## src/rtl/bank_mem_pkg.sv

```systemverilog
// Shared types and defaults for the bank request arbiter.
// Used by the arbiter sub-module and the top level.
package bank_mem_pkg;

  localparam int DATA_WIDTH_DEF     = 8;
  localparam int ADDR_WIDTH_DEF     = 4;
  localparam int NUM_BANKS_DEF      = 4;
  localparam int BANK_SEL_WIDTH_DEF = 2;
  localparam int NUM_CLIENTS_DEF    = 2;
  localparam int READ_LATENCY_DEF   = 1;
  localparam int MAX_CLIENTS        = 16;

  function automatic int cid_width(input int n);
    return (n > 1) ? $clog2(n) : 1;
  endfunction

  localparam int CID_W = cid_width(MAX_CLIENTS);

  typedef logic [CID_W-1:0] cid_t;

  typedef struct packed {
    logic valid;
    cid_t client_id;
    logic err;
  } tag_t;

endpackage

```

## src/rtl/bank_request_arbiter_rr.sv

```systemverilog
// Round-robin arbiter: one-hot grant, scanning upward from a pointer.
// The pointer moves past the winner; it holds when nobody requests.
module rr_arbiter
  import bank_mem_pkg::*;
#(
  parameter int N = 2
) (
  input  logic         clk,
  input  logic         rst_n,
  input  logic [N-1:0] req,
  output logic [N-1:0] grant,
  output cid_t         grant_id,
  output logic         any
);

  cid_t ptr;
  int   tgt;

  // Walk offsets from far to near so the nearest requester wins last.
  always_comb begin
    grant    = '0;
    grant_id = '0;
    any      = 1'b0;
    tgt      = 0;
    for (int off = N-1; off >= 0; off--) begin
      tgt = int'(ptr) + off;
      if (tgt >= N) tgt = tgt - N;
      for (int c = 0; c < N; c++) begin
        if (rst_n && req[c] && (c == tgt)) begin
          grant    = '0;
          grant[c] = 1'b1;
          grant_id = cid_t'(c);
          any      = 1'b1;
        end
      end
    end
  end

  always_ff @(posedge clk or negedge rst_n) begin
    if (!rst_n) begin
      ptr <= '0;
    end else if (any) begin
      if (grant_id == cid_t'(N-1)) ptr <= '0;
      else ptr <= grant_id + cid_t'(1);
    end
  end

endmodule

```

## src/rtl/bank_request_arbiter.sv

```systemverilog
// Multi-client front end for multi_bank_memory: arbitrate, issue,
// and route read data back to the requester with a tag pipeline.
module bank_request_arbiter
  import bank_mem_pkg::*;
#(
  parameter int DATA_WIDTH     = DATA_WIDTH_DEF,
  parameter int ADDR_WIDTH     = ADDR_WIDTH_DEF,
  parameter int NUM_BANKS      = NUM_BANKS_DEF,
  parameter int BANK_SEL_WIDTH = BANK_SEL_WIDTH_DEF,
  parameter int NUM_CLIENTS    = NUM_CLIENTS_DEF,
  parameter int READ_LATENCY   = READ_LATENCY_DEF
) (
  input  logic                                clk,
  input  logic                                rst_n,
  input  logic [NUM_CLIENTS-1:0]              req_valid,
  output logic [NUM_CLIENTS-1:0]              req_ready,
  input  logic [NUM_CLIENTS-1:0]              req_we,
  input  logic [NUM_CLIENTS*BANK_SEL_WIDTH-1:0] req_bank,
  input  logic [NUM_CLIENTS*ADDR_WIDTH-1:0]   req_addr,
  input  logic [NUM_CLIENTS*DATA_WIDTH-1:0]   req_wdata,
  output logic [NUM_CLIENTS-1:0]              rsp_valid,
  output logic [DATA_WIDTH-1:0]               rsp_rdata,
  output logic                                rsp_err,
  output logic                                mem_we,
  output logic [ADDR_WIDTH-1:0]               mem_addr,
  output logic [DATA_WIDTH-1:0]               mem_din,
  output logic [BANK_SEL_WIDTH-1:0]           mem_bank_sel,
  input  logic [DATA_WIDTH-1:0]               mem_dout
);

  logic [NUM_CLIENTS-1:0]    grant;
  cid_t                      grant_id;
  logic                      hs;
  logic                      sel_we;
  logic [BANK_SEL_WIDTH-1:0] sel_bank;
  logic [ADDR_WIDTH-1:0]     sel_addr;
  logic [DATA_WIDTH-1:0]     sel_wdata;
  logic                      bank_ok;
  tag_t                      tag_in;
  tag_t                      tags [READ_LATENCY+1];
  tag_t                      rsp_tag;
  logic [NUM_CLIENTS-1:0]    rsp_hit;

  rr_arbiter #(.N(NUM_CLIENTS)) u_arb (
    .clk      (clk),
    .rst_n    (rst_n),
    .req      (req_valid),
    .grant    (grant),
    .grant_id (grant_id),
    .any      (hs)
  );

  assign req_ready = grant;

  always_comb begin
    sel_we    = 1'b0;
    sel_bank  = '0;
    sel_addr  = '0;
    sel_wdata = '0;
    for (int c = 0; c < NUM_CLIENTS; c++) begin
      if (grant[c]) begin
        sel_we    = req_we[c];
        sel_bank  = req_bank[c*BANK_SEL_WIDTH +: BANK_SEL_WIDTH];
        sel_addr  = req_addr[c*ADDR_WIDTH +: ADDR_WIDTH];
        sel_wdata = req_wdata[c*DATA_WIDTH +: DATA_WIDTH];
      end
    end
  end

  assign bank_ok = int'(sel_bank) < NUM_BANKS;

  always_comb begin
    tag_in           = '0;
    tag_in.valid     = hs & ~sel_we;
    tag_in.client_id = grant_id;
    tag_in.err       = ~bank_ok;
  end

  always_ff @(posedge clk or negedge rst_n) begin
    if (!rst_n) begin
      mem_we       <= 1'b0;
      mem_addr     <= '0;
      mem_din      <= '0;
      mem_bank_sel <= '0;
    end else begin
      mem_we <= hs & sel_we & bank_ok;
      if (hs) begin
        mem_addr     <= sel_addr;
        mem_din      <= sel_wdata;
        mem_bank_sel <= sel_bank;
      end
    end
  end

  // Tag i lines up with the memory access i cycles after issue.
  always_ff @(posedge clk or negedge rst_n) begin
    if (!rst_n) begin
      for (int i = 0; i <= READ_LATENCY; i++) tags[i] <= '0;
    end else begin
      tags[0] <= tag_in;
      for (int i = 1; i <= READ_LATENCY; i++) tags[i] <= tags[i-1];
    end
  end

  assign rsp_tag = tags[READ_LATENCY];

  always_comb begin
    rsp_hit = '0;
    for (int c = 0; c < NUM_CLIENTS; c++) begin
      rsp_hit[c] = rsp_tag.valid && (rsp_tag.client_id == cid_t'(c));
    end
  end

  always_ff @(posedge clk or negedge rst_n) begin
    if (!rst_n) begin
      rsp_valid <= '0;
      rsp_rdata <= '0;
      rsp_err   <= 1'b0;
    end else begin
      rsp_valid <= rsp_hit;
      rsp_err   <= rsp_tag.valid & rsp_tag.err;
      if (rsp_tag.valid) rsp_rdata <= rsp_tag.err ? '0 : mem_dout;
    end
  end

endmodule

```

## config.mk

```make
export PLATFORM = asap7
export DESIGN_NAME = bank_request_arbiter
export DESIGN_NICKNAME = d
export VERILOG_FILES = /design/src/rtl/bank_mem_pkg.sv /design/src/rtl/bank_request_arbiter_rr.sv /design/src/rtl/bank_request_arbiter.sv
export SDC_FILE = /design/constraint.sdc
export NUM_CORES = 1
export LEC_CHECK = 0
export ABC_AREA = 1
export BUFFER_PORTS_ARGS = -buffer_cell BUFx4_ASAP7_75t_R
export CORE_ASPECT_RATIO = 1.1
export CORE_UTILIZATION = 45
export CORNER = TC
export CTS_BUF_LIST = BUFx8_ASAP7_75t_R
export CTS_CLUSTER_DIAMETER = 5
export DETAILED_ROUTE_END_ITERATION = 10
export PLACE_DENSITY = 0.75
export REMOVE_ABC_BUFFERS = 1
export SLEW_MARGIN = 10
export SYNTH_ARGS = -nofsm -noshare
export SYNTH_HDL_FRONTEND = slang
export SYNTH_SLANG_ARGS = --single-unit
```

## constraint.sdc

```tcl
# times in ps, capacitances in fF
create_clock -name clk -period 540 [get_ports clk]
set_clock_uncertainty 10 [all_clocks]
set_input_delay 108 -clock clk [delete_from_list [all_inputs] [get_ports clk]]
set_output_delay 108 -clock clk [all_outputs]
set_load 2 [all_outputs]
```

# Word level (Yosys, flattened, before mapping)
# Cells that the tools add are included.
[totals]
wordCells = 57
output_inout_bits = 28
inputBits = 42
register_bits = 39
[op_classes]
order_cmp = 2
bitwise_logic = 3
n_mux = 22
n_reduce_logical = 11
n_eq_ne = 4
n_addsub = 4
[ops]
columns = ["cell", "count"]
rows = [
  ["== test 2 x 32 -> 1 bit (first input constant)", 2],
  ["zero test 32 bit", 2],
  ["2-to-1 mux 32 bit", 2],
  [">= comparator 32 x 3 -> 1 bit (second input constant)", 1],
  ["subtractor 32 x 3 -> 32 bit (second input constant)", 1],
  ["2-to-1 mux 8 bit", 2],
  ["2-to-1 mux 4 bit", 3],
  ["2-to-1 mux 1 bit", 10],
  ["2-to-1 mux 2 bit", 5],
  ["logical AND 1 bit", 8],
  ["adder 4 x 1 -> 5 bit (second input constant)", 1],
  ["subtractor 4 x 2 -> 5 bit (second input constant)", 1],
  ["== test 4 x 1 -> 1 bit (second input constant)", 1],
  [">= comparator 4 x 2 -> 1 bit (second input constant)", 1],
  ["zero test 4 bit", 1],
  ["adder 1 x 1 -> 2 bit (second input constant)", 1],
  ["AND 1 bit", 2],
  ["== test 1 bit (second input constant)", 1],
  ["inverter 1 bit", 1],
]

# Longest topological paths before layout
# Gate-level depths: netlist (run 1).
[depth]
word_depth = 13
ltp_mapped = 5
ltp_nobuf = 4

# Hierarchy
# Synthesis (run 1) repeated with hierarchy kept, for this count alone.
[unflattened]
cells_unflattened = 179
area_unflattened_um2 = 27.687
[by_module_without_submodules]
columns = ["mod", "cells_per_inst", "instances", "area_per_inst_um2", "seq_area_each_um2"]
rows = [
  ["bank_request_arbiter", 163, 1, 26.011, 13.268],
  ["rr_arbiter", 16, 1, 1.677, 0.379],
]

# Least setup slack after synthesis (run 1)
# OpenSTA, ideal clock, no wires.
[synth_path]
path_kind = "input to output"
startpoint = "input port req_valid[0]"
endpoint = "output port req_ready[1]"
arrival_time_ps = 216.4
t_required_ps = 422.0
setup_slack_ps = 205.6
path_buffers = 2
stages = 4
path_cell_list = "AND2x2 > NOR2x1 > BUFx6f > BUFx2"
[synth_between]
elab_chain_len = 4
[synth_lines]
columns = ["item", "line_no", "rtl"]
rows = [
  ["start, declared", "bank_request_arbiter.sv:15", "input logic [NUM_CLIENTS-1:0] req_valid,"],
  ["logical AND 1 bit (2 in series)", "bank_request_arbiter_rr.sv:29", "if (rst_n && req[c] && (c == tgt)) begin"],
  ["2-to-1 mux 2 bit (2 in series)", "bank_request_arbiter_rr.sv:29", ""],
  ["end, declared", "bank_request_arbiter.sv:16", "output logic [NUM_CLIENTS-1:0] req_ready,"],
]
# Every way passes these cells.

# Worst setup path in the final report (run 1)
[layout_path]
startpoint = "input port rst_n"
endpoint = "output port req_ready[1]"
[layout_between]
elab_chain_len = 5
word_cells_on_any_way = 8
classes_between = "mux: 3; reduce/logical: 5"
[layout_lines]
columns = ["item", "line_no", "rtl"]
rows = [
  ["start, declared", "bank_request_arbiter.sv:14", "input logic rst_n,"],
  ["logical AND 1 bit (2 in series)", "bank_request_arbiter_rr.sv:29", ""],
  ["2-to-1 mux 2 bit (2 in series)", "bank_request_arbiter_rr.sv:29", ""],
  ["2-to-1 mux 2 bit *", "bank_request_arbiter_rr.sv:29", ""],
]
# Mark *: on every way between the ends. The rest lies on a longest branch, timed or not.

==> report_table.html, run 1 <==
<table>
<tr><th>Metric</th><th>Value</th></tr>
<tr><th colspan="2">Power and ir drop</th></tr>
<tr><td>Power Dens Cells</td><td>5580 nW/um2</td></tr>
<tr><td>Total power of the final layout</td><td>around 0.18 mW</td></tr>
<tr><td>Highest ir drop seen on vdd</td><td>~0.0013 V</td></tr>
<tr><td>Internal portion of total power</td><td>around 0.13 mW</td></tr>
<tr><td>Share of total power in sequential cells</td><td>0.389</td></tr>
<tr><td>Net Sw Power</td><td>roughly 0.053 mW</td></tr>
<tr><td>Share of power burned in the clock network</td><td>0.302</td></tr>
<tr><td>Lkg Pwr</td><td>22.5 nW</td></tr>
<tr><td>Switch share</td><td>0.295</td></tr>
<tr><td>Share of power burned in combinational logic</td><td>0.309</td></tr>
<tr><th colspan="2">Synth</th></tr>
<tr><td>Top cells by area, synth</td><td>DFFASRHQNx1 51%, AOI21x1 16%, NAND2x1 9.4%, AND2x2 6.3%, INVx1 5.9%</td></tr>
<tr><td>Combined area of all synthesized cells</td><td>about 22 um2</td></tr>
<tr><td>Mapped Avg Cell Area</td><td>between 0.1 and 0.15 um2</td></tr>
<tr><td>Synth Register Bits</td><td>30</td></tr>
<tr><td>Post-synthesis sequential area ratio</td><td>0.511</td></tr>
<tr><td>Number of different library cells in the post-synthesis netlist</td><td>16</td></tr>
<tr><td>Post-Syn Instances</td><td>~160</td></tr>
<tr><td>Portion of synthesized cell area occupied by the leading cell type</td><td>0.511</td></tr>
<tr><td>Leading area contributor after synthesis</td><td>DFFASRHQNx1</td></tr>
<tr><td>Yosys Warn Count</td><td>1</td></tr>
<tr><th colspan="2">CTS</th></tr>
<tr><td>Number of buffers inserted for hold repair after clock tree synthesis</td><td>0</td></tr>
<tr><td>Clock net sink count</td><td>30</td></tr>
<tr><td>Cells resized by post-CTS repair</td><td>0</td></tr>
<tr><td>Number of buffers on the longest clock path</td><td>2</td></tr>
<tr><td>Number of CTS-inserted buffers</td><td>5</td></tr>
<tr><td>Root Buffer Master</td><td>BUFx8</td></tr>
<tr><td>Clock-pin slew of the registers on the worst-case setup and hold paths</td><td>13 ps</td></tr>
<tr><td>Later-pin clock latency in the skew report</td><td>approximately 46 ps</td></tr>
<tr><td>Number of buffers added for setup after CTS</td><td>0</td></tr>
<tr><td>Maximum level of the CTS H-tree</td><td>2</td></tr>
<tr><td>Clock tree from TritonCTS</td><td>built</td></tr>
<tr><th colspan="2">Floorplan</th></tr>
<tr><td>Floorplan die height</td><td>between 9 and 10 um</td></tr>
<tr><td>Horiz. Die Dim</td><td>8.70 um</td></tr>
<tr><td>Area of the placeable core</td><td>between 40 and 50 um2</td></tr>
<tr><td>Initial Utilization</td><td>0.459</td></tr>
<tr><td>Die Area</td><td>81.6 um2</td></tr>
<tr><td>Number of placed I/O pins</td><td>70</td></tr>
<tr><td>Cell row count</td><td>27</td></tr>
<tr><th colspan="2">STA</th></tr>
<tr><td>Setup TNS</td><td>0 ps</td></tr>
<tr><td>Post-route setup slack</td><td>roughly 160 ps</td></tr>
<tr><td>Final-report max-slew violation count</td><td>0</td></tr>
<tr><td>Fin crit share</td><td>0.698</td></tr>
<tr><td>Hold violation total from the final report</td><td>0</td></tr>
<tr><td>Least-Margin Pin Slew</td><td>approximately 160 ps</td></tr>
<tr><td>Unrepaired setup endpoints after global routing</td><td>false</td></tr>
<tr><td>Final setup violation count</td><td>0</td></tr>
<tr><td>Max_slew headroom</td><td>0.502</td></tr>
<tr><td>Highest Clock Rate</td><td>2650 MHz</td></tr>
<tr><td>Crit path time final</td><td>approximately 380 ps</td></tr>
<tr><td>Worst-case hold slack</td><td>35.6 ps</td></tr>
<tr><th colspan="2">Cells and area</th></tr>
<tr><td>Final std cell area, no fill</td><td>between 30 and 40 um2</td></tr>
<tr><td>Nets</td><td>about 300</td></tr>
<tr><td>Area growth from synthesis to layout</td><td>46.0%</td></tr>
<tr><td>Share of post-route cells with drive strength above 1</td><td>0.404</td></tr>
<tr><td>Antenna diode instance count</td><td>0</td></tr>
<tr><th colspan="2">Worst setup path</th></tr>
<tr><td>Worst Path Required</td><td>between 400 and 500 ps</td></tr>
<tr><td>Worst Path Arrival</td><td>259 ps</td></tr>
<tr><td>Maximum fanout count along the critical path</td><td>34</td></tr>
<tr><td>Capturing element type of the critical path</td><td>output port</td></tr>
<tr><td>Kind of critical path</td><td>in -&gt; out</td></tr>
<tr><td>CP Launch Type</td><td>input port</td></tr>
<tr><td>Worst reg2reg path depth</td><td>2</td></tr>
<tr><td>Setup slack on the worst flop-to-flop path</td><td>around 330 ps</td></tr>
<tr><th colspan="2">Drt</th></tr>
<tr><td>Detailed Route Iter0 Violations</td><td>21</td></tr>
<tr><td>Drt pass-1 iters</td><td>2</td></tr>
<tr><td>Remaining number of nets flagged by the antenna check after routing</td><td>0</td></tr>
<tr><td>DRC violations left</td><td>0</td></tr>
<tr><td>Routed wirelength normalized by instance count</td><td>between 1 and 1.5 um</td></tr>
<tr><td>Vias per cell</td><td>roughly 5.2</td></tr>
<tr><td>Via count of the routed design</td><td>approximately 1600</td></tr>
<tr><td>Total wire length</td><td>between 400 and 500 um</td></tr>
<tr><th colspan="2">Placement</th></tr>
<tr><td>Post-placement cell area</td><td>31.5 um2</td></tr>
<tr><td>Estimated wirelength of the detail-placed design</td><td>roughly 320 um</td></tr>
<tr><td>Routability congestion estimate from global placement</td><td>about 0.52</td></tr>
<tr><td>Number of port buffers</td><td>slightly below 70</td></tr>
<tr><td>Placement-stage worst setup slack</td><td>around 170 ps</td></tr>
<tr><th colspan="2">Global route</th></tr>
<tr><td>Via count of the first global-routing pass</td><td>1578</td></tr>
<tr><td>Maximum number of pins on one net before global-route repair</td><td>35</td></tr>
<tr><td>GR Overflow Total</td><td>0</td></tr>
<tr><td>Global-route wire length before repair</td><td>about 680 um</td></tr>
<tr><td>All-layer global routing usage</td><td>0.0650</td></tr>
<tr><th colspan="2">Worst hold path</th></tr>
<tr><td>Type of the tightest min-delay check</td><td>reg -&gt; reg</td></tr>
<tr><td>Instance count along the most critical hold path</td><td>1</td></tr>
<tr><th colspan="2">Run</th></tr>
<tr><td>Max Cap Violations</td><td>0</td></tr>
<tr><th colspan="2">Outcome</th></tr>
<tr><td>Run status</td><td>finished clean</td></tr>
</table>
[stage by stage]
step | std cells | utilization
finish | 309 | 0.671
global route | 309 | 0.671
CTS | 309 | 0.671
detailed placement | 302 | 0.650
global placement | 302 | 0.650
floorplan | 177 | -
[synth_stat cells (all sizes together)]
cell and count:
AOI21 30, DFFASRHQN 30, INV 30, NAND2 24
AND2 17, BUF 9, OA21 8, NOR2 3
AO21 1, OAI21 1, OAI22 1, OR3 1
TIEHI 1, TIELO 1
[cells by family (layout without fill, tap and decap cells)]
family	after synthesis	count (layout)	share of synthesized area
other	2	31	0.00393
and+or+nand+nor	45	45	0.180
AOI/OAI and AO/OA	41	41	0.210
DFF	30	30	0.511
buffers and inverters	39	108	0.0951
[path summary, 6_finish.rpt]
kind | start | to
max | rst_n | req_ready[1]
min | tags[7] | rsp_tag[1]
max reg2reg | rsp_tag[5] | rsp_rdata[2]
min reg2reg | tags[7] | rsp_tag[1]
max in group asynchronous | rst_n | tags[11]
min in group asynchronous | rst_n | mem_bank_sel[0]
[per-layer routing]
| metal | GRT usage | wire length, um | up-vias |
|---|---|---|---|
| M1 | - | - | 636 |
| M5 | 0.0259 | 21 | 0 |
| M6 | 0 | 0 | 0 |
| M4 | 0.0579 | 63 | 30 |
| M2 | 0.125 | 147 | 840 |
| M3 | 0.115 | 176 | 108 |
| M7 | 0 | 0 | - |
[worst max-delay path, cell delays in order]
cell	delay (ps)
BUFx4	48
NAND2x1	40
NOR2x1	24
BUFx4	32
[layout make-up]
type | instances | area, um2
sequential | 30 | 11.4
fill | 254 | 16.0
tap | 54 | 1.57
clock inverter | 2 | 0.117
timing repair buffer | 71 | 7.20
clock buffer | 5 | 0.875
inverter | 30 | 1.31
tie | 31 | 1.36
multi-input combinational | 86 | 8.66
[sequential cells by signal, indices dropped and copies added (netlist names)]
| name | flops |
|---|---|
| tags | 2 |
| mem_bank_sel | 2 |
| rsp_rdata | 8 |
| u_arb.ptr | 1 |
| mem_din | 8 |
| rsp_tag | 2 |
| mem_we | 1 |
| rsp_valid | 2 |
| mem_addr | 4 |
[placed cells by master, fill, tap and decap left out]
master       instances
BUFx8                5
TIELOx1              1
OAI21x1              1
OA21x2               8
AOI21x1             30
INVx2                2
DFFASRHQNx1         30
OAI22x1              1
AO21x1               1
NOR2x1               3
BUFx3                3
AND2x4               1
BUFx4               68
INVx1               30
OR3x1                1
TIEHIx1             30
NAND2x1             24
AND2x2              16
[power by group through the flow]
stage                     registers (mW)  logic, mW  clock network (mW)
after floorplan                   0.0708     0.0301                   0
after global placement            0.0716     0.0560                   0
after detailed placement          0.0716     0.0563                   0
after CTS                         0.0706     0.0565              0.0554
after global routing              0.0711     0.0587              0.0575
final                             0.0705     0.0560              0.0547
No activity file was read; power rests on OpenSTA's default activity.
==> run 2: changes to the inputs <==
Clock period 540 ps to 349 ps, I/O delays scaled along.
==> run 2 against run 1 <==
Compared with the run above: setup slack got worse by 77 ps; combinational power grew 56%; first-iteration DRC count increased by 24%; largest power group unchanged; largest cell class unchanged; highest routed layer unchanged; total power rose by 57%; clock power increased by 60%; cell count up 0.97%; sequential share of layout area decreased by 0.33 points; clock-buffer cell count unchanged; flip-flop and latch count did not move; die area unchanged.
==> report_table.html, run 2 (synthesis gave the netlist of run 1 again) <==
<table>
<tr><th>Metric</th><th>Value</th></tr>
<tr><th colspan="2">Global route</th></tr>
<tr><td>GR Overflow Total</td><td>0 (unchanged)</td></tr>
<tr><td>All-layer global routing usage</td><td>0.0661 (was 0.0650)</td></tr>
<tr><td>Maximum number of pins on one net before global-route repair</td><td>26 (was 35)</td></tr>
<tr><td>Via count of the first global-routing pass</td><td>1608 (was 1578)</td></tr>
<tr><td>Global-route wire length before repair</td><td>698 um (was 676 um)</td></tr>
<tr><th colspan="2">Worst setup path</th></tr>
<tr><td>Crit-path leading delay family</td><td>buffers and inverters (unchanged)</td></tr>
<tr><td>Stage delay of the slowest cell on the critical path</td><td>31 ps (was 48 ps)</td></tr>
<tr><td>Worst Path Required</td><td>269 ps (was 422 ps)</td></tr>
<tr><td>Maximum fanout count along the critical path</td><td>10 (was 34)</td></tr>
<tr><td>Kind of critical path</td><td>in -&gt; out (unchanged)</td></tr>
<tr><td>Capturing element type of the critical path</td><td>output port (unchanged)</td></tr>
<tr><td>Most frequent CP cell</td><td>BUFx4 (unchanged)</td></tr>
<tr><td>Number of buffers and inverters on the critical path</td><td>2 (unchanged)</td></tr>
<tr><td>Cell Chain, Critical Path</td><td>BUFx4 &gt; NAND2x1 &gt; NOR2x1 &gt; BUFx4 (unchanged)</td></tr>
<tr><td>CP Launch Type</td><td>input port (unchanged)</td></tr>
<tr><td>Critical-path cell with the highest stage delay</td><td>BUFx4 (unchanged)</td></tr>
<tr><td>Worst Path Arrival</td><td>183 ps (was 259 ps)</td></tr>
<tr><th colspan="2">CTS</th></tr>
<tr><td>Cells resized by post-CTS repair</td><td>0 (unchanged)</td></tr>
<tr><td>Number of buffers inserted for hold repair after clock tree synthesis</td><td>0 (unchanged)</td></tr>
<tr><td>Root Buffer Master</td><td>BUFx8 (unchanged)</td></tr>
<tr><td>Clock tree from TritonCTS</td><td>built (unchanged)</td></tr>
<tr><td>Number of buffers added for setup after CTS</td><td>0 (unchanged)</td></tr>
<tr><td>Clock net sink count</td><td>30 (unchanged)</td></tr>
<tr><td>Clock-pin slew of the registers on the worst-case setup and hold paths</td><td>14 ps (was 13 ps)</td></tr>
<tr><td>Number of buffers on the longest clock path</td><td>2 (unchanged)</td></tr>
<tr><td>Number of CTS-inserted buffers</td><td>5 (unchanged)</td></tr>
<tr><td>Later-pin clock latency in the skew report</td><td>46 ps (about the same)</td></tr>
<tr><td>Maximum level of the CTS H-tree</td><td>2 (unchanged)</td></tr>
<tr><th colspan="2">STA</th></tr>
<tr><td>Crit path time final</td><td>263 ps</td></tr>
<tr><td>Final-report max-slew violation count</td><td>0 (unchanged)</td></tr>
<tr><td>Final setup violation count</td><td>0 (unchanged)</td></tr>
<tr><td>Max_slew headroom</td><td>0.512 (was 0.502)</td></tr>
<tr><td>Worst-case hold slack</td><td>13.4 ps (was 35.6 ps)</td></tr>
<tr><td>Hold violation total from the final report</td><td>0 (unchanged)</td></tr>
<tr><td>Unrepaired setup endpoints after global routing</td><td>false (unchanged)</td></tr>
<tr><td>Least-Margin Pin Slew</td><td>156 ps (was 159 ps)</td></tr>
<tr><td>Highest Clock Rate</td><td>about 3800 MHz</td></tr>
<tr><td>Fin crit share</td><td>0.753</td></tr>
<tr><td>Setup TNS</td><td>0 ps (unchanged)</td></tr>
<tr><th colspan="2">Cells and area</th></tr>
<tr><td>Antenna diode instance count</td><td>0 (unchanged)</td></tr>
<tr><td>Most frequent standard cell in the layout excluding fill and tap cells</td><td>BUFx4 (unchanged)</td></tr>
<tr><td>Most frequent cells in the layout</td><td>68 x BUFx4, 30 x INVx1, 30 x AOI21x1, 30 x DFFASRHQNx1, 30 x TIEHIx1 (unchanged)</td></tr>
<tr><td>Nets</td><td>299 (was 297)</td></tr>
<tr><td>Final core utilization</td><td>0.677 (was 0.671)</td></tr>
<tr><td>Largest registers</td><td>mem_din (8), rsp_rdata (8), mem_addr (4) (unchanged)</td></tr>
<tr><td>Share of post-route cells with drive strength above 1</td><td>0.411 (was 0.404)</td></tr>
<tr><td>Area growth from synthesis to layout</td><td>47.4% (was 46.0%)</td></tr>
<tr><th colspan="2">Drt</th></tr>
<tr><td>Routed wirelength normalized by instance count</td><td>1.32 um (about the same)</td></tr>
<tr><td>Total wire length</td><td>412 um (was 408 um)</td></tr>
<tr><td>DRC violations left</td><td>0 (unchanged)</td></tr>
<tr><td>Remaining number of nets flagged by the antenna check after routing</td><td>0 (unchanged)</td></tr>
<tr><td>Via count of the routed design</td><td>1603 (was 1614)</td></tr>
<tr><td>Detailed Route Iter0 Violations</td><td>26 (was 21)</td></tr>
<tr><td>Vias per cell</td><td>5.14 (was 5.22)</td></tr>
<tr><td>Drt pass-1 iters</td><td>2 (unchanged)</td></tr>
<tr><th colspan="2">Floorplan</th></tr>
<tr><td>Area of the placeable core</td><td>48.4 um2 (unchanged)</td></tr>
<tr><td>Cell row count</td><td>27 (unchanged)</td></tr>
<tr><td>Die Area</td><td>81.6 um2 (unchanged)</td></tr>
<tr><td>Horiz. Die Dim</td><td>8.70 um (unchanged)</td></tr>
<tr><td>Number of placed I/O pins</td><td>70 (unchanged)</td></tr>
<tr><td>Initial Utilization</td><td>0.459 (unchanged)</td></tr>
<tr><td>Floorplan die height</td><td>9.37 um (unchanged)</td></tr>
<tr><th colspan="2">Power and ir drop</th></tr>
<tr><td>Total power of the final layout</td><td>0.284 mW (was 0.181 mW)</td></tr>
<tr><td>Lkg Pwr</td><td>22.9 nW (was 22.5 nW)</td></tr>
<tr><td>Highest ir drop seen on vdd</td><td>0.00261 V (was 0.00126 V)</td></tr>
<tr><td>Power Dens Cells</td><td>8670 nW/um2 (was 5580 nW/um2)</td></tr>
<tr><th colspan="2">Outcome</th></tr>
<tr><td>Run status</td><td>finished clean (unchanged)</td></tr>
<tr><th colspan="2">Placement</th></tr>
<tr><td>Routability congestion estimate from global placement</td><td>0.524 (was 0.523)</td></tr>
<tr><td>Number of port buffers</td><td>68 (unchanged)</td></tr>
<tr><td>Estimated wirelength of the detail-placed design</td><td>341 um (was 318 um)</td></tr>
<tr><th colspan="2">Run</th></tr>
<tr><td>Max Cap Violations</td><td>0 (unchanged)</td></tr>
<tr><th colspan="2">Worst hold path</th></tr>
<tr><td>Type of the tightest min-delay check</td><td>in -&gt; async (was reg -&gt; reg)</td></tr>
</table>
[run 2: cell count changes in the layout (fill, tap and decap cells not counted), sizes merged]
cell	before	now
BUF	76	78
INV	32	33
[run 2: path summary, 6_finish.rpt]
path	startpoint	endpoint	slack [ps]	cells past startpoint
max reg2reg	u_arb.ptr[0]	mem_din[2]	135	5
max	rst_n	req_ready[1]	86	4
min in group clk	tags[11]	rsp_tag[5]	36	1
max in group asynchronous	rst_n	mem_addr[3]	249	2
min reg2reg	tags[11]	rsp_tag[5]	36	1
min	rst_n	mem_addr[1]	13	1
[run 2: layout make-up]
type | instances | area [um2]
fillers | 264 | 15.6
tie cells | 31 | 1.36
multi-input cells | 86 | 8.66
inverters | 30 | 1.31
well taps | 54 | 1.57
clock buffers | 5 | 0.875
repair buffers | 73 | 7.44
flip-flops and latches | 30 | 11.4
clock inverters | 3 | 0.190
[run 2: metal layers]
layer | wire, um | global-route usage | vias to the layer above
M7 | 0 | 0 | -
M1 | - | - | 641
M2 | 143 | 0.124 | 823
M4 | 64 | 0.0528 | 30
M5 | 21 | 0.0259 | 0
M3 | 182 | 0.124 | 109
M6 | 0 | 0 | 0
[run 2: worst register-to-register path: stages, from the launching register on]
cell         delay, ps
DFFASRHQNx1         61
AND2x2              32
NOR2x1              15
BUFx3               39
AOI21x1             24
AOI21x1             16
[run 2: power by group]
part,internal (mW),total (mW),switching (mW),leakage [nW]
combinational,0.0486,0.0873,0.0388,16.3
sequential,0.0997,0.109,0.00954,5.28
clock,0.0511,0.0876,0.0365,1.37
total,0.199,0.284,0.0848,22.9
[run 2: per-stage QoR]
stage	std cells	cell area, um2	setup slack [ps]
4_1_cts	312	32.8	85.0
2_1_floorplan	177	22.7	79.1
6_report	312	32.8	86.2
3_3_place_gp	304	31.7	76.4
5_1_grt	312	32.8	78.1
3_5_place_dp	304	31.7	71.9
==> run 3: changes to the inputs <==
Settings changed: PLACE_DENSITY 0.75 to 0.78.
Clock period 349 ps to 221 ps, I/O delays scaled along.
==> run 3 against run 2 <==
Compared with the run above: the run now ends with negative setup slack unresolved; non-clock buffer count increased by 10; via count unchanged; clock power increased by 69%; flip-flop and latch count unchanged; setup slack got worse by 90 ps; first-iteration DRC count decreased by 3.8%; largest power group unchanged; critical path depth decreased by 1; global-route usage increased by 0.14 points; largest cell class unchanged; sequential share of layout area decreased by 1.2 points; wire length decreased by 1.9%.
==> report_table.html, run 3 (synthesis gave the netlist of run 1 again) <==
<table>
<tr><th>Metric</th><th>Value</th></tr>
<tr><th colspan="2">Global route</th></tr>
<tr><td>Maximum number of pins on one net before global-route repair</td><td>27 (was 26)</td></tr>
<tr><td>Global-route wire length before repair</td><td>717 um (was 698 um)</td></tr>
<tr><td>Via count of the first global-routing pass</td><td>1686 (was 1608)</td></tr>
<tr><td>GR Overflow Total</td><td>0 (unchanged)</td></tr>
<tr><td>All-layer global routing usage</td><td>0.0675 (was 0.0661)</td></tr>
<tr><th colspan="2">STA</th></tr>
<tr><td>Hold violation total from the final report</td><td>0 (unchanged)</td></tr>
<tr><td>Least-Margin Pin Slew</td><td>75.9 ps (was 156 ps)</td></tr>
<tr><td>Crit path time final</td><td>between 200 and 250 ps</td></tr>
<tr><td>Post-route setup slack</td><td>-3.33 ps (was 86.2 ps)</td></tr>
<tr><td>Worst-case hold slack</td><td>5.51 ps (was 13.4 ps)</td></tr>
<tr><td>Final setup violation count</td><td>1 (was 0)</td></tr>
<tr><td>Highest Clock Rate</td><td>between 4000 and 5000 MHz</td></tr>
<tr><td>Max_slew headroom</td><td>0.763 (was 0.512)</td></tr>
<tr><td>Setup TNS</td><td>-3.33 ps (was 0 ps)</td></tr>
<tr><td>Fin crit share</td><td>1.02</td></tr>
<tr><td>Final-report max-slew violation count</td><td>0 (unchanged)</td></tr>
<tr><td>Unrepaired setup endpoints after global routing</td><td>true (was false)</td></tr>
<tr><th colspan="2">Cells and area</th></tr>
<tr><td>Final std cell area, no fill</td><td>34.0 um2 (was 32.8 um2)</td></tr>
<tr><td>Share of post-route cells with drive strength above 1</td><td>0.433 (was 0.411)</td></tr>
<tr><td>Nets</td><td>309 (was 299)</td></tr>
<tr><td>Most frequent standard cell in the layout excluding fill and tap cells</td><td>BUFx4 (unchanged)</td></tr>
<tr><td>Total of fill cells in the finished design</td><td>271 (was 264)</td></tr>
<tr><td>Largest registers</td><td>mem_din (8), rsp_rdata (8), mem_addr (4) (unchanged)</td></tr>
<tr><td>Area growth from synthesis to layout</td><td>52.7% (was 47.4%)</td></tr>
<tr><td>Most frequent cells in the layout</td><td>66 x BUFx4, 31 x INVx1, 30 x AOI21x1, 30 x DFFASRHQNx1, 30 x TIEHIx1 (was 68 x BUFx4, 30 x INVx1, 30 x AOI21x1, 30 x DFFASRHQNx1, 30 x TIEHIx1)</td></tr>
<tr><td>Final core utilization</td><td>0.701 (was 0.677)</td></tr>
<tr><td>Antenna diode instance count</td><td>0 (unchanged)</td></tr>
<tr><th colspan="2">Drt</th></tr>
<tr><td>Detailed Route Iter0 Violations</td><td>25 (was 26)</td></tr>
<tr><td>Via count of the routed design</td><td>1603 (unchanged)</td></tr>
<tr><td>Vias per cell</td><td>4.98 (was 5.14)</td></tr>
<tr><td>Total wire length</td><td>404 um (was 412 um)</td></tr>
<tr><td>M4 routed WL</td><td>62 um (was 64 um)</td></tr>
<tr><td>Remaining number of nets flagged by the antenna check after routing</td><td>0 (unchanged)</td></tr>
<tr><td>M2 WL</td><td>143 um (unchanged)</td></tr>
<tr><td>Top metal layer carrying routed signals</td><td>M5 (unchanged)</td></tr>
<tr><td>DRC violations left</td><td>0 (unchanged)</td></tr>
<tr><td>M3 wire len</td><td>182 um (unchanged)</td></tr>
<tr><td>Routed wirelength normalized by instance count</td><td>1.25 um (was 1.32 um)</td></tr>
<tr><td>Drt pass-1 iters</td><td>2 (unchanged)</td></tr>
<tr><th colspan="2">Floorplan</th></tr>
<tr><td>Die Area</td><td>81.6 um2 (unchanged)</td></tr>
<tr><td>Initial Utilization</td><td>0.459 (unchanged)</td></tr>
<tr><td>Floorplan die height</td><td>9.37 um (unchanged)</td></tr>
<tr><td>Number of placed I/O pins</td><td>70 (unchanged)</td></tr>
<tr><td>Cell row count</td><td>27 (unchanged)</td></tr>
<tr><td>Area of the placeable core</td><td>48.4 um2 (unchanged)</td></tr>
<tr><td>Horiz. Die Dim</td><td>8.70 um (unchanged)</td></tr>
<tr><th colspan="2">Placement</th></tr>
<tr><td>Routability congestion estimate from global placement</td><td>0.515 (was 0.524)</td></tr>
<tr><td>Post-placement cell area</td><td>32.2 um2 (was 31.7 um2)</td></tr>
<tr><td>Number of port buffers</td><td>68 (unchanged)</td></tr>
<tr><td>Estimated wirelength of the detail-placed design</td><td>338 um (was 341 um)</td></tr>
<tr><th colspan="2">Outcome</th></tr>
<tr><td>Failing checks</td><td>negative setup slack</td></tr>
<tr><td>Run status</td><td>complete, but fails checks (was finished clean)</td></tr>
<tr><th colspan="2">CTS</th></tr>
<tr><td>Later-pin clock latency in the skew report</td><td>45 ps (was 46 ps)</td></tr>
<tr><td>Number of buffers on the longest clock path</td><td>2 (unchanged)</td></tr>
<tr><td>Clock-pin slew of the registers on the worst-case setup and hold paths</td><td>13 ps (was 14 ps)</td></tr>
<tr><td>Number of CTS-inserted buffers</td><td>5 (unchanged)</td></tr>
<tr><td>Clock tree from TritonCTS</td><td>built (unchanged)</td></tr>
<tr><td>Root Buffer Master</td><td>BUFx8 (unchanged)</td></tr>
<tr><td>Maximum level of the CTS H-tree</td><td>2 (unchanged)</td></tr>
<tr><td>Clock net sink count</td><td>30 (unchanged)</td></tr>
<tr><th colspan="2">Worst setup path</th></tr>
<tr><td>Worst Path Arrival</td><td>170 ps (was 183 ps)</td></tr>
<tr><td>Capturing element type of the critical path</td><td>output port (unchanged)</td></tr>
<tr><td>CP Launch Type</td><td>register (was input port)</td></tr>
<tr><td>Worst Path Required</td><td>167 ps (was 269 ps)</td></tr>
<tr><td>Kind of critical path</td><td>reg -&gt; out (was in -&gt; out)</td></tr>
<tr><td>Maximum fanout count along the critical path</td><td>4 (was 10)</td></tr>
<tr><th colspan="2">Power and ir drop</th></tr>
<tr><td>Power Dens Cells</td><td>13700 nW/um2 (was 8670 nW/um2)</td></tr>
<tr><td>Lkg Pwr</td><td>24.7 nW (was 22.9 nW)</td></tr>
<tr><td>Highest ir drop seen on vdd</td><td>0.00410 V (was 0.00261 V)</td></tr>
<tr><th colspan="2">Worst hold path</th></tr>
<tr><td>Type of the tightest min-delay check</td><td>in -&gt; async (unchanged)</td></tr>
<tr><th colspan="2">Run</th></tr>
<tr><td>Max Cap Violations</td><td>0 (unchanged)</td></tr>
</table>
run 3: cell type report:
class / count / area (um2) / area share
multi-input cells: 86 / 8.78 / 0.258
clock inverters: 2 / 0.102 / 0.00301
inverters: 30 / 1.31 / 0.0386
tie cells: 31 / 1.36 / 0.0399
flip-flops and latches: 30 / 11.4 / 0.335
well taps: 54 / 1.57 / 0.0464
clock buffers: 6 / 1.05 / 0.0309
repair buffers: 83 / 8.41 / 0.248
run 3: power breakdown:
group,switching (mW),leakage (nW),internal (mW),total (mW)
clock,0.0546,1.51,0.0936,0.148
sequential,0.0120,5.28,0.157,0.170
combinational,0.0658,17.9,0.0823,0.148
run 3: worst paths after layout:
kind | start | to | slack [ps] | cells past startpoint
min in group clk | req_addr[7] | mem_addr[3] | 18 | 3
hold / removal | rst_n | u_arb.ptr[0] | 6 | 2
setup / recovery | u_arb.ptr[0] | req_ready[1] | -3 | 3
setup reg to reg | u_arb.ptr[0] | mem_din[0] | 22 | 6
hold reg to reg | tags[11] | rsp_tag[5] | 38 | 1
max in group asynchronous | rst_n | rsp_valid[0] | 130 | 3
run 3: critical path: stages, from the launching register on:
cell         delay, ps
DFFASRHQNx1         63
AND2x4              27
NOR2x2              14
BUFx6f              20
run 3: stage by stage:
stage | setup WS (ps) | total power [mW] | instances
after floorplan | -23.3 | 0.247 | 177
after global placement | 11.6 | 0.315 | 309
after detailed placement | 10.0 | 0.317 | 309
after CTS | -3.51 | 0.469 | 321
after global routing | -8.20 | 0.482 | 322
final | -3.33 | 0.466 | 322
run 3: layer usage:
metal | track usage | vias up
M2 | 0.133 | 810
M1 | - | 661
M3 | 0.126 | 104
M7 | 0 | -
M6 | 0 | 0
M4 | 0.0483 | 28
M5 | 0.0254 | 0
run 3: repair_timing:
item / in CTS / in global routing
gates resized for setup: 5 / 0
pin swaps: 2 / 0
setup buffers: 3 / 1
hold buffers: 1 / 0
setup endpoints to repair: 2 / 2
endpoints found under the hold margin: 4 / 0
